===== config.mk =====
export PLATFORM = ihp-sg13g2
export DESIGN_NAME = composite_timing_gen
export DESIGN_NICKNAME = d
export VERILOG_FILES = /design/src/rtl/composite_timing_gen.sv
export SDC_FILE = /design/constraint.sdc
export NUM_CORES = 1
export LEC_CHECK = 0
export BUFFER_PORTS_ARGS = -buffer_cell sg13g2_buf_2
export CORE_MARGIN = 20
export CORE_UTILIZATION = 52
export DETAILED_ROUTE_END_ITERATION = 10
export GPL_TIMING_DRIVEN = 0
export PLACE_DENSITY_LB_ADDON = 0.12
export SLEW_MARGIN = 20
export SYNTH_ARGS = -nofsm -noshare
export SYNTH_HDL_FRONTEND = slang
export SYNTH_SLANG_ARGS = --single-unit

===== constraint.sdc =====
create_clock -name sys_clk -period 1.2 [get_ports sys_clk]
set_clock_uncertainty 0.05 [all_clocks]
set_input_delay 0.12 -clock sys_clk [delete_from_list [all_inputs] [get_ports sys_clk]]
set_output_delay 0.12 -clock sys_clk [all_outputs]
set_load 0.05 [all_outputs]

===== src/rtl/composite_timing_gen.sv =====
// Single-clock composite video timing generator: pixel-rate enable, H/V counters,
// broad-pulse vsync, one-line-ahead fetch handshake and 3-bit level mux.
// Define TEST_PATTERN_EN to add the internal colour-bar source selected by test_mode.
module composite_timing_gen #(
    parameter int CLK_DIV        = 10,
    parameter int H_TOTAL        = 384,
    parameter int H_SYNC         = 28,
    parameter int H_ACTIVE_START = 64,
    parameter int H_ACTIVE       = 256,
    parameter int V_TOTAL        = 262,
    parameter int V_SYNC_LINES   = 3,
    parameter int V_ACTIVE_START = 40,
    parameter int V_ACTIVE       = 192
) (
    input  logic       sys_clk,
    input  logic       sys_rst,
    input  logic [2:0] pix_in,
    input  logic       line_ack,
    input  logic       test_mode,
    output logic       pix_tick,
    output logic [8:0] pix_x,
    output logic [7:0] pix_y,
    output logic       pix_valid,
    output logic       row_enable,
    output logic       vblank,
    output logic       line_req,
    output logic [7:0] line_idx,
    output logic       underrun,
    output logic [2:0] sig
);
    localparam int DW = $clog2(CLK_DIV);
    localparam int HW = $clog2(H_TOTAL);
    localparam int VW = $clog2(V_TOTAL);

    logic [DW-1:0] div;
    logic [HW-1:0] hcnt;
    logic [VW-1:0] vcnt;
    logic [31:0]   hc, vc;
    logic          tick, line_act, broad, h_act, h_req, fetch_line, no_fetch;
    logic [2:0]    pix_lvl, pix_clamp;

    assign tick       = (div == DW'(CLK_DIV - 1));
    assign hc         = 32'(hcnt);
    assign vc         = 32'(vcnt);
    assign line_act   = (vc >= V_ACTIVE_START) && (vc < V_ACTIVE_START + V_ACTIVE);
    assign broad      = (vc < V_SYNC_LINES);
    assign h_act      = (hc >= H_ACTIVE_START) && (hc < H_ACTIVE_START + H_ACTIVE);
    // Requests lead the displayed pixel by one tick to cover the pix_in latency.
    assign h_req      = (hc >= H_ACTIVE_START - 1) && (hc < H_ACTIVE_START + H_ACTIVE - 1);
    assign fetch_line = (vc >= V_ACTIVE_START - 1) && (vc < V_ACTIVE_START - 1 + V_ACTIVE);

`ifdef TEST_PATTERN_EN
    logic [2:0] bar;
    assign bar      = 3'(pix_x[8:5] % 4'd7);
    assign pix_lvl  = test_mode ? (bar + 3'd1) : pix_in;
    assign no_fetch = test_mode;
`else
    logic unused_test_mode;
    assign unused_test_mode = test_mode;
    assign pix_lvl  = pix_in;
    assign no_fetch = 1'b0;
`endif

    // Level 0 is reserved for sync, so picture data never goes below black.
    assign pix_clamp = (pix_lvl == 3'd0) ? 3'd1 : pix_lvl;

    always_ff @(posedge sys_clk) begin
        if (sys_rst) begin
            div        <= '0;
            hcnt       <= '0;
            vcnt       <= '0;
            pix_tick   <= 1'b0;
            pix_x      <= 9'd0;
            pix_y      <= 8'd0;
            pix_valid  <= 1'b0;
            row_enable <= 1'b0;
            vblank     <= 1'b0;
            line_req   <= 1'b0;
            line_idx   <= 8'd0;
            underrun   <= 1'b0;
            sig        <= 3'd1;
        end else begin
            pix_tick <= (div == DW'(CLK_DIV - 2));
            div      <= tick ? '0 : div + DW'(1);
            if (line_req && line_ack)
                line_req <= 1'b0;
            if (no_fetch)
                line_req <= 1'b0;
            if (tick) begin
                if (hc == H_TOTAL - 1) begin
                    hcnt <= '0;
                    vcnt <= (vc == V_TOTAL - 1) ? '0 : vcnt + VW'(1);
                end else begin
                    hcnt <= hcnt + HW'(1);
                end
                pix_valid  <= line_act && h_req;
                pix_x      <= (line_act && h_req) ? 9'(hc - 32'(H_ACTIVE_START - 1)) : 9'd0;
                pix_y      <= line_act ? 8'(vc - 32'(V_ACTIVE_START)) : 8'd0;
                row_enable <= line_act && h_act;
                vblank     <= !line_act;
                if (broad)
                    sig <= (hc < H_TOTAL - H_SYNC) ? 3'd0 : 3'd1;
                else if (hc < H_SYNC)
                    sig <= 3'd0;
                else if (line_act && h_act)
                    sig <= pix_clamp;
                else
                    sig <= 3'd1;
                // A fresh request overrides an ack landing on the same edge.
                if (!no_fetch && hc == 0 && fetch_line) begin
                    line_req <= 1'b1;
                    line_idx <= 8'(vc - 32'(V_ACTIVE_START - 1));
                end
                if (!no_fetch && line_act && hc == H_ACTIVE_START && line_req)
                    underrun <= 1'b1;
            end
        end
    end
endmodule


==> metrics.cfg, run 1 <==
[yosys]
post-synth-top-count-cell = dfrbpq_1
syn_area_um2 = 5298
synthTopCellsByArea = dfrbpq_1 51%, xnor2_1 6.6%, nand2_1 6.0%, o21ai_1 4.6%, nor2_1 4.4%
synthTopCellsByCount = 55 x dfrbpq_1, 44 x nand2_1, 32 x nor2_1
yosys_most_used_dff = dfrbpq_1
synth.distinct_cells = 34
synth_cells = 320
synth_warnings = 1
ys_seq_area_share_pct = 50.86
synth_top_cell_area_share_pct = 50.86
ys_seq_elements = 55
synth_top_area_cell = dfrbpq_1
syn_area_per_cell_um2 = 16.56

[clock_network]
cts_hold_buf = 0
cts_root_buf = buf_4
clk_pin_slew_ns = 0.05
insertion_delay_ns = 0.24
cts_tree = done
cts.sinks = 55
cts_made_buffers = 9
cts_buffer_depth = 2
htreeDepth = 3

[layout]
post-route-util_pct = 78.22
diodes = 0
nets = 516
nFillCells = 378
syn2layout_area_growth_pct = 39.97
instances_no_fill = 508
drive_gt1_share_pct = 28.35

[drt]
first_pass_iters = 4
final_antenna_net_count = 0
via_count = 2864
routedWlPerCell_um = 23.22
wirelength_mm = 11.80
first_iter_violations = 209
drc = 0
viasPerCell = 5.638

[run_status]
violations = setup timing
status = finished, violations left

[worst_setup_path]
required_ns = 1.26
worst-setup-path-type = flip-flop to flip-flop
arrival_ns = 1.41
critPathCaptureType = flip-flop
start_kind = flip-flop
path_max_fanout = 6

[power]
seqPwrFrac_pct = 75.8
combPwrFrac_pct = 3.8
peakVddDrop_mv = 3.630
clock_power_share_pct = 20.4
leakagePower_nw = 185.4
power_mw = 3.282
switching_share_pct = 14.67
p_int_mw = 2.800
p_per_area_nw_per_um2 = 442.6
p_sw_uw = 481.4

[floorplanning]
boundaryPins = 41
die_y_um = 140.9
initial_core_util_pct = 55.89
core_um2 = 9480
num_rows = 25
die_w_um = 140.9
nWellTaps = 0
dieArea_um2 = 19860

[grt]
grt_util_metal3_pct = 11.46
grt_usage_pct = 7.323
grt_pass1_vias = 2632
grt_max_degree = 9
grt.busiest_layer = Metal2
use_metal2_pct = 18.59
grt_pass1_wl_mm = 16.34
antenna_found_initial = 0
grt_use_metal4_pct = 0.1425
overflow = 0

[sta]
timing.fmax_mhz = 742.5
hold_violations = 0
period_minus_slack_ns = 1.347
max_slew.worst_pin.slew_ns = 0.2633
holdWs_ns = 0.03870
rsz0062_at_grt = true
finalSetupViolations = 33
finalCritPeriodShare_pct = 112.2
drv_slew = 0
drv_fanout = 0
worst_slack_ns = -0.1467
slew_headroom_pct = 89.50

[min_path]
hold_class = primary input to flip-flop

[place]
numPortBuffers = 38
hpwlAfterDp_mm = 7.423
place_congestion = 0.4939
place_inst = 428

[flow_run]
maxCapViolations = 0

[power by group through the flow]
stage	Sequential, mW	Combinational [mW]	Clock, mW
global route	2.49	0.137	0.742
finish	2.49	0.125	0.668
global placement	2.53	0.0907	0
floorplan	2.53	0.0585	0
detailed placement	2.53	0.0983	0
CTS	2.49	0.112	0.684
[flip-flops by register name, indices dropped and copies added (netlist names), 3 cells and up]
register / count
line_idx: 8
hcnt: 9
pix_x: 8
vcnt: 9
pix_y: 8
sig: 3
div: 4
[worst max-delay path: stages (launching register included)]
cell and delay (ns):
dfrbpq_2 0.22, nand3_1 0.12, or4_1 0.25, buf_8 0.09, buf_16 0.08, nor3_2 0.17
nand4_1 0.15, a21oi_1 0.10
[cell families (layout without fill, tap and decap cells)]
group | count (synthesis) | in the layout | synth area share, %
simple gates | 150 | 150 | 25.86
flops | 55 | 55 | 50.86
compound gates | 47 | 47 | 8.424
buf+inv | 34 | 168 | 5.582
xor+xnor | 29 | 29 | 7.945
mux | 3 | 3 | 1.062
other cells | 2 | 56 | 0.2740
[placed cells by master, fill, tap and decap left out, types with 6 or more instances in the layout]
cell / Yosys / routed
nor2_2: 0 / 10
inv_1: 16 / 16
buf_1: 8 / 69
buf_16: 0 / 6
dfrbpq_2: 0 / 14
and2_1: 9 / 9
a21oi_2: 0 / 7
nor2_1: 32 / 22
nand2_2: 0 / 7
buf_2: 4 / 51
buf_4: 3 / 13
nand2_1: 44 / 37
dfrbpq_1: 55 / 41
nand3_1: 9 / 9
a21oi_1: 15 / 8
nor3_2: 3 / 11
buf_8: 3 / 12
xnor2_1: 24 / 24
tiehi: 1 / 55
o21ai_1: 27 / 27
nand4_1: 7 / 7
[cell type report]
| cell class | instances | area, um^2 | share of cell area [%] |
|---|---|---|---|
| Buffer | 10 | 114.3 | 1.541 |
| Clock buffer | 9 | 130.6 | 1.762 |
| Clock inverter | 1 | 5.443 | 0.07340 |
| Inverter | 16 | 88.91 | 1.199 |
| Multi-Input combinational cell | 229 | 2488 | 33.55 |
| Sequential cell | 55 | 2720 | 36.68 |
| Tie cell | 56 | 406.4 | 5.481 |
| Timing Repair Buffer | 132 | 1462 | 19.72 |
[metrics by stage]
stage	cell area [um^2]	TNS (ns)	worst slack, ns
floorplan	5735	-0.3963	-0.03953
CTS	6935	-1.599	-0.1080
detailed placement	6196	-17.16	-0.7241
global placement	6080	-7.167	-0.2975
finish	7415	-2.835	-0.1467
global route	7415	-5.077	-0.1977
[timing repair]
| item | in CTS | in global routing |
|---|---|---|
| gates resized for setup | 78 | 38 |
| pin swaps | 32 | 34 |
| setup endpoints to repair | 43 | 42 |
| setup buffers | 37 | 46 |
[per-layer routing]
layer	routed length [um]	share of wire, %	vias to the layer above
Metal5	10	0.085	-
Metal4	758	6.4	4
Metal3	5087	43	122
Metal2	5942	50	1299
Metal1	-	-	1439
[worst paths after layout]
check | from | to | slack (ns) | depth (start not counted)
worst max-delay path | hcnt[3]$_SDFFE_PP0P_ | vcnt[2]$_SDFFE_PP0P_ | -0.15 | 7
worst max register to register | hcnt[3]$_SDFFE_PP0P_ | vcnt[2]$_SDFFE_PP0P_ | -0.15 | 7
worst min-delay path | pix_in[1] | sig[1]$_SDFFE_PP0P_ | 0.04 | 3
worst min register to register | pix_x[6]$_SDFFE_PP0P_ | pix_x[6]$_SDFFE_PP0P_ | 0.23 | 2
Power figures use the tool's default switching activity.
==> inputs of run 2 (changes only) <==
--- a/config.mk
+++ b/config.mk
@@ -6,8 +6,10 @@
 export NUM_CORES = 1
 export LEC_CHECK = 0
 export BUFFER_PORTS_ARGS = -buffer_cell sg13g2_buf_2
+export CELL_PAD_IN_SITES_DETAIL_PLACEMENT = 0
+export CELL_PAD_IN_SITES_GLOBAL_PLACEMENT = 1
 export CORE_MARGIN = 20
-export CORE_UTILIZATION = 52
+export CORE_UTILIZATION = 42
 export DETAILED_ROUTE_END_ITERATION = 10
 export GPL_TIMING_DRIVEN = 0
 export PLACE_DENSITY_LB_ADDON = 0.12
==> metrics.cfg, run 2 (synthesis results as in run 1) <==
[worst_setup_path]
cpPeakStageDelay_ns = 0.20  ; -0.05 ns
worstPathCellList = buf_8 > nor3_2 > nand4_1 > nor4_2 > buf_2 > buf_8 > buf_16 > and2_1 > nor3_2
path_max_fanout = 8  ; +2
start_kind = flip-flop
timing.rr.end = line_idx[2]$_SDFFE_PP0P_
rrSetupSlack_ns = -0.14  ; about the same
crit_family = simple AND/OR/NAND/NOR gates
worst-path-stages = 9  ; +2
critPathCaptureType = flip-flop
critPathSlowestCell = dfrbpq_2
worst-path-buf-inv = 4  ; +2
worstReg2RegStart = hcnt[5]$_SDFFE_PP0P_
required_ns = 1.26  ; about the same
worst-setup-path-type = flip-flop to flip-flop
r2r.worst_path.cells = 9  ; +2
arrival_ns = 1.40  ; about the same

[layout]
instances_no_fill = 505  ; -0.59%
nets = 513  ; -0.58%
postLayoutCellArea_um2 = 7372  ; -0.59%
diodes = 0  ; unchanged
drive_gt1_share_pct = 28.51  ; +0.17 points
seq_area_um2 = 2723  ; +0.13%
post-route-util_pct = 60.13  ; -18 points
layout_commonest_cell = buf_1
layout_common_cells = 64 x buf_1, 55 x tiehi, 50 x buf_2, 39 x dfrbpq_1, 36 x nand2_1
nFillCells = 688  ; +82%
multi_input_area_um2 = 2480  ; -0.29%
syn2layout_area_growth_pct = 39.14
reg.largest.list = hcnt (9), vcnt (9)

[clock_network]
cts_tree = done
cts.sinks = 55  ; unchanged
cts_made_buffers = 9  ; unchanged
clk_pin_slew_ns = 0.05  ; about the same
htreeDepth = 3  ; unchanged
cts_buffer_depth = 2  ; unchanged
cts_root_buf = buf_4
insertion_delay_ns = 0.24  ; about the same

[drt]
final_antenna_net_count = 0  ; unchanged
routedWlPerCell_um = 22.36  ; -3.7%
drc = 0  ; unchanged
wirelength_mm = 11.29  ; -4.3%
via_count = 2668  ; -6.8%
first_iter_violations = 126  ; -40%
first_pass_iters = 4  ; unchanged
viasPerCell = 5.283  ; -6.3%

[power]
peakVddDrop_mv = 5.323  ; +47%
p_per_area_nw_per_um2 = 444.7  ; +0.48%
leakagePower_nw = 340.9  ; +84%

[sta]
drv_fanout = 0  ; unchanged
worst_slack_ns = -0.1390  ; +0.007761 ns
period_minus_slack_ns = 1.339  ; -0.007761 ns
finalSetupViolations = 32  ; -3.0%
finalCritPeriodShare_pct = 111.6  ; -0.65 points
rsz0062_at_grt = true
timing.fmax_mhz = 746.9  ; +0.58%
hold_violations = 0  ; unchanged
slew_headroom_pct = 90.41  ; +0.91 points
max_slew.worst_pin.slew_ns = 0.2405  ; -0.02285 ns
holdWs_ns = 0.02581  ; -0.01289 ns
drv_slew = 0  ; unchanged

[place]
dpl_cell_area_um2 = 6196  ; unchanged
place_congestion = 0.5230  ; +5.9%
pre_cts_slack_ns = -0.7229  ; +0.001243 ns
place_inst = 428  ; unchanged
numPortBuffers = 38  ; unchanged
hpwlAfterDp_mm = 7.856  ; +5.8%

[run_status]
violations = setup timing
status = finished, violations left

[flow_run]
maxCapViolations = 0  ; unchanged

[min_path]
min_to = sig[2]$_SDFFE_PP0P_
hold_class = primary input to flip-flop
min-delay-start = pix_in[2]
hold_depth = 3  ; unchanged

[floorplanning]
dieArea_um2 = 23200  ; +17%
initial_core_util_pct = 43.21  ; -13 points
nWellTaps = 0  ; unchanged
die_y_um = 152.3  ; +8.1%
die_w_um = 152.3  ; +8.1%
num_rows = 29  ; +16%
boundaryPins = 41  ; unchanged
core_um2 = 12260  ; +29%

[grt]
grt_usage_pct = 6.593  ; -0.73 points
grt_pass1_vias = 2808  ; +6.7%
grt_pass1_wl_mm = 17.59  ; +7.6%
antenna_found_initial = 0  ; unchanged
grt_max_degree = 9  ; unchanged
overflow = 0  ; unchanged

-- run 2: per-layer routing --
layer   routed length, um  share of wire, %  global-route usage [%]  up-vias
Metal1                  -                 -                       -     1439
Metal2               5706                51                   16.04     1171
Metal3               5150                46                   10.77       56
Metal4                422               3.7                  0.1772        2
Metal5                 11             0.097                       0        -
-- run 2: through the flow --
step	setup TNS [ns]	total power, mW
floorplan	-0.3963	2.592
global placement	-8.287	2.620
detailed placement	-17.49	2.626
CTS	-2.343	3.310
global route	-4.938	3.385
finish	-2.149	3.278
-- run 2: how the worst max path moves through the flow --
stage | from | end | slack (ns)
after detailed placement | vcnt[3]$_SDFFE_PP0P_ | pix_x[1]$_SDFFE_PP0P_ | -0.72
after CTS | vcnt[3]$_SDFFE_PP0P_ | pix_x[6]$_SDFFE_PP0P_ | -0.12
final | hcnt[5]$_SDFFE_PP0P_ | line_idx[2]$_SDFFE_PP0P_ | -0.14
after global routing | hcnt[5]$_SDFFE_PP0P_ | line_idx[4]$_SDFFE_PP0P_ | -0.19
after global placement | div[1]$_SDFF_PP0_ | pix_x[1]$_SDFFE_PP0P_ | -0.33
after floorplan | hcnt[2]$_SDFFE_PP0P_ | vcnt[7]$_SDFFE_PP0P_ | -0.04
-- run 2: worst register-to-register path, stage delays in order (launching register included) --
cell and delay [ns]:
dfrbpq_2 0.20, buf_8 0.08, nor3_2 0.14, nand4_1 0.19, nor4_2 0.15, buf_2 0.13
buf_8 0.09, buf_16 0.07, and2_1 0.09, nor3_2 0.04
-- run 2: cell type report --
class,count,area share [%]
Multi-Input combinational cell,229,33.65
Inverter,16,1.206
Timing Repair Buffer,127,18.88
Buffer,12,1.969
Clock buffer,9,1.772
Tie cell,56,5.513
Sequential cell,55,36.94
Clock inverter,1,0.07384
-- run 2: what timing repair did --
action,in CTS,in global routing
cloned,0,0
endpoints found under the setup margin,43,42
pin swaps,31,33
gates resized for setup,73,41
setup buffers,45,33
hold buffers,0,0
-- run 2: report_power, final --
group	internal, mW	total [mW]	switching, mW
registers	2.48	2.49	0.00647
clock network	0.280	0.666	0.386
logic	0.0383	0.122	0.0836
total	2.80	3.28	0.476
==> inputs of run 3 (changes only) <==
--- a/config.mk
+++ b/config.mk
@@ -9,7 +9,7 @@
 export CELL_PAD_IN_SITES_DETAIL_PLACEMENT = 0
 export CELL_PAD_IN_SITES_GLOBAL_PLACEMENT = 1
 export CORE_MARGIN = 20
-export CORE_UTILIZATION = 42
+export CORE_UTILIZATION = 50
 export DETAILED_ROUTE_END_ITERATION = 10
 export GPL_TIMING_DRIVEN = 0
 export PLACE_DENSITY_LB_ADDON = 0.12
==> constraint.sdc (replaced) <==
create_clock -name sys_clk -period 1.69 [get_ports sys_clk]
set_clock_uncertainty 0.05 [all_clocks]
set_input_delay 0.169 -clock sys_clk [delete_from_list [all_inputs] [get_ports sys_clk]]
set_output_delay 0.169 -clock sys_clk [all_outputs]
set_load 0.05 [all_outputs]
==> metrics.cfg, run 3 (synthesis results as in run 1) <==
[run_status]
status = finished clean

[clock_network]
insertion_delay_ns = 0.23  ; about the same
cts_tree = done
cts.sinks = 55  ; unchanged
cts_root_buf = buf_4
cts_buffer_depth = 2  ; unchanged
htreeDepth = 3  ; unchanged
cts_made_buffers = 9  ; unchanged
clk_pin_slew_ns = 0.05  ; about the same

[drt]
viasPerCell = 5.342  ; +1.1%
first_pass_iters = 4  ; unchanged
via_count = 2377  ; -11%
routedWlPerCell_um = 21.78  ; -2.6%
wl_metal2_mm = 4.896  ; -14%
first_iter_violations = 109  ; -13%
route.metal3.wl_mm = 4.569  ; -11%
final_antenna_net_count = 0  ; unchanged
wirelength_mm = 9.693  ; -14%
drc = 0  ; unchanged
wl_metal4_um = 227  ; -46%

[place]
place_congestion = 0.4810  ; -8.0%
numPortBuffers = 38  ; unchanged
dpl_cell_area_um2 = 6151  ; -0.73%
hpwlAfterDp_mm = 7.630  ; -2.9%

[power]
clock_power_share_pct = 20.3  ; about the same
p_int_mw = 1.979  ; -29%
peakVddDrop_mv = 3.108  ; -42%
switching_share_pct = 14.32  ; -0.21 points
p_per_area_nw_per_um2 = 362.4  ; -19%
seqPwrFrac_pct = 76.5  ; +0.5 points
combPwrFrac_pct = 3.1  ; -0.6 points
leakagePower_nw = 255.2  ; -25%
p_sw_uw = 330.8  ; -31%

[floorplanning]
nWellTaps = 0  ; unchanged
boundaryPins = 41  ; unchanged
core_um2 = 10100  ; -18%
die_y_um = 142.9  ; -6.2%
initial_core_util_pct = 52.48  ; +9.3 points
dieArea_um2 = 20430  ; -12%
num_rows = 26  ; -10%
die_w_um = 142.9  ; -6.2%

[layout]
nets = 453  ; -12%
diodes = 0  ; unchanged
layout_common_cells = 55 x dfrbpq_1, 55 x tiehi, 47 x buf_2, 43 x nand2_1, 31 x nor2_1
reg.largest.list = hcnt (9), vcnt (9)
syn2layout_area_growth_pct = 20.34
drive_gt1_share_pct = 17.08  ; -11 points
postLayoutCellArea_um2 = 6376  ; -14%

[worst_setup_path]
path_max_fanout = 8  ; unchanged
required_ns = 1.76  ; +0.50 ns
arrival_ns = 1.64  ; +0.24 ns
start_kind = flip-flop
cpPeakStageDelay_ns = 0.23  ; +0.03 ns
critPathCaptureType = flip-flop
path_common_cell = buf_4
critPathSlowestCell = mux2_2
worst-setup-path-type = flip-flop to flip-flop
worstPathCellList = buf_8 > buf_2 > o21ai_1 > mux2_2 > nand3_1 > buf_4 > buf_4 > nand2b_1 > buf_4 > buf_2 > o21ai_1

[grt]
grt_pass1_wl_mm = 15.54  ; -12%
grt_pass1_vias = 2531  ; -9.9%
overflow = 0  ; unchanged
antenna_found_initial = 0  ; unchanged
grt_max_degree = 9  ; unchanged
grt_usage_pct = 6.811  ; +0.22 points

[sta]
hold_violations = 0  ; unchanged
max_slew.worst_pin.slew_ns = 0.2585  ; +0.01804 ns
finalCritPeriodShare_pct = 93.08  ; -18 points
finalSetupViolations = 0  ; -100%
holdWs_ns = 0.07685  ; +0.05104 ns
slew_headroom_pct = 89.69  ; -0.72 points
period_minus_slack_ns = 1.573  ; +0.2342 ns
drv_fanout = 0  ; unchanged
drv_slew = 0  ; unchanged
rsz0062_at_grt = false
timing.fmax_mhz = 635.7  ; -15%

[min_path]
hold_class = primary input to flip-flop

[flow_run]
maxCapViolations = 0  ; unchanged

[run 3: cell count changes in the layout (fill, tap and decap cells not counted), moves of 4 or more]
cell / previous run / this run
buf_1: 64 / 24
dfrbpq_1: 39 / 55
dfrbpq_2: 16 / 0
buf_8: 18 / 3
nand2_1: 36 / 43
nand2_2: 8 / 1
a21oi_1: 9 / 15
a21oi_2: 6 / 0
nor3_1: 6 / 12
nor3_2: 10 / 4
nor4_1: 2 / 6
nor4_2: 7 / 3
[run 3: final timing paths]
check                               end  depth (start not counted)                 start  slack (ns)
setup / recovery  pix_x[6]$_SDFFE_PP0P_                         11  vcnt[3]$_SDFFE_PP0P_        0.12
hold / removal      sig[1]$_SDFFE_PP0P_                          3             pix_in[1]        0.08
setup reg to reg  pix_x[6]$_SDFFE_PP0P_                         11  vcnt[3]$_SDFFE_PP0P_        0.12
hold reg to reg     sig[1]$_SDFFE_PP0P_                          2   sig[1]$_SDFFE_PP0P_        0.23
[run 3: critical path: cells and delay by family (launching register included)]
family	cells	cell delay, ns
and+or+nand+nor	2	0.14
DFF	1	0.19
AOI/OAI and AO/OA	2	0.23
buffers and inverters	6	0.61
muxes	1	0.23
[run 3: routing by layer]
layer   part of all wire, %  GRT usage, %
Metal2                   51         16.42
Metal3                   47         11.39
Metal4                  2.3             0
Metal5                    0             0
[run 3: per-stage QoR]
step                instances  TNS, ns  utilization (%)  setup WS (ns)  total power [mW]
floorplan                 374        0                -         0.4452             1.840
global placement          412        0            59.78         0.1106             1.858
detailed placement        428   -2.818            60.93        -0.2442             1.865
CTS                       443        0            62.72        0.01697             2.330
global route              445        0            63.16       0.009297             2.388
finish                    445        0            63.16         0.1169             2.310
[run 3: power groups by stage]
stage | sequential [mW] | combinational [mW] | clock, mW
6_report | 1.77 | 0.0722 | 0.470
5_1_grt | 1.76 | 0.0820 | 0.542
3_3_place_gp | 1.79 | 0.0644 | 0
4_1_cts | 1.77 | 0.0707 | 0.493
3_5_place_dp | 1.79 | 0.0706 | 0
2_1_floorplan | 1.80 | 0.0413 | 0
[run 3: cell type report]
| cell class | instances | area, um^2 |
|---|---|---|
| Timing Repair Buffer | 61 | 535.2 |
| Inverter | 16 | 87.09 |
| Multi-Input combinational cell | 229 | 2308 |
| Clock buffer | 9 | 130.6 |
| Fill cell | 558 | 3720 |
| Buffer | 18 | 208.7 |
| Clock inverter | 1 | 5.443 |
| Sequential cell | 55 | 2694 |
| Tie cell | 56 | 406.4 |
[run 3: what timing repair did]
| item | 4_1_cts | 5_1_grt |
|---|---|---|
| pin swaps | 2 | 1 |
| setup buffers | 5 | 2 |
| resized for setup | 4 | 7 |
| endpoints found under the setup margin | 17 | 15 |
| hold buffers | 0 | 0 |
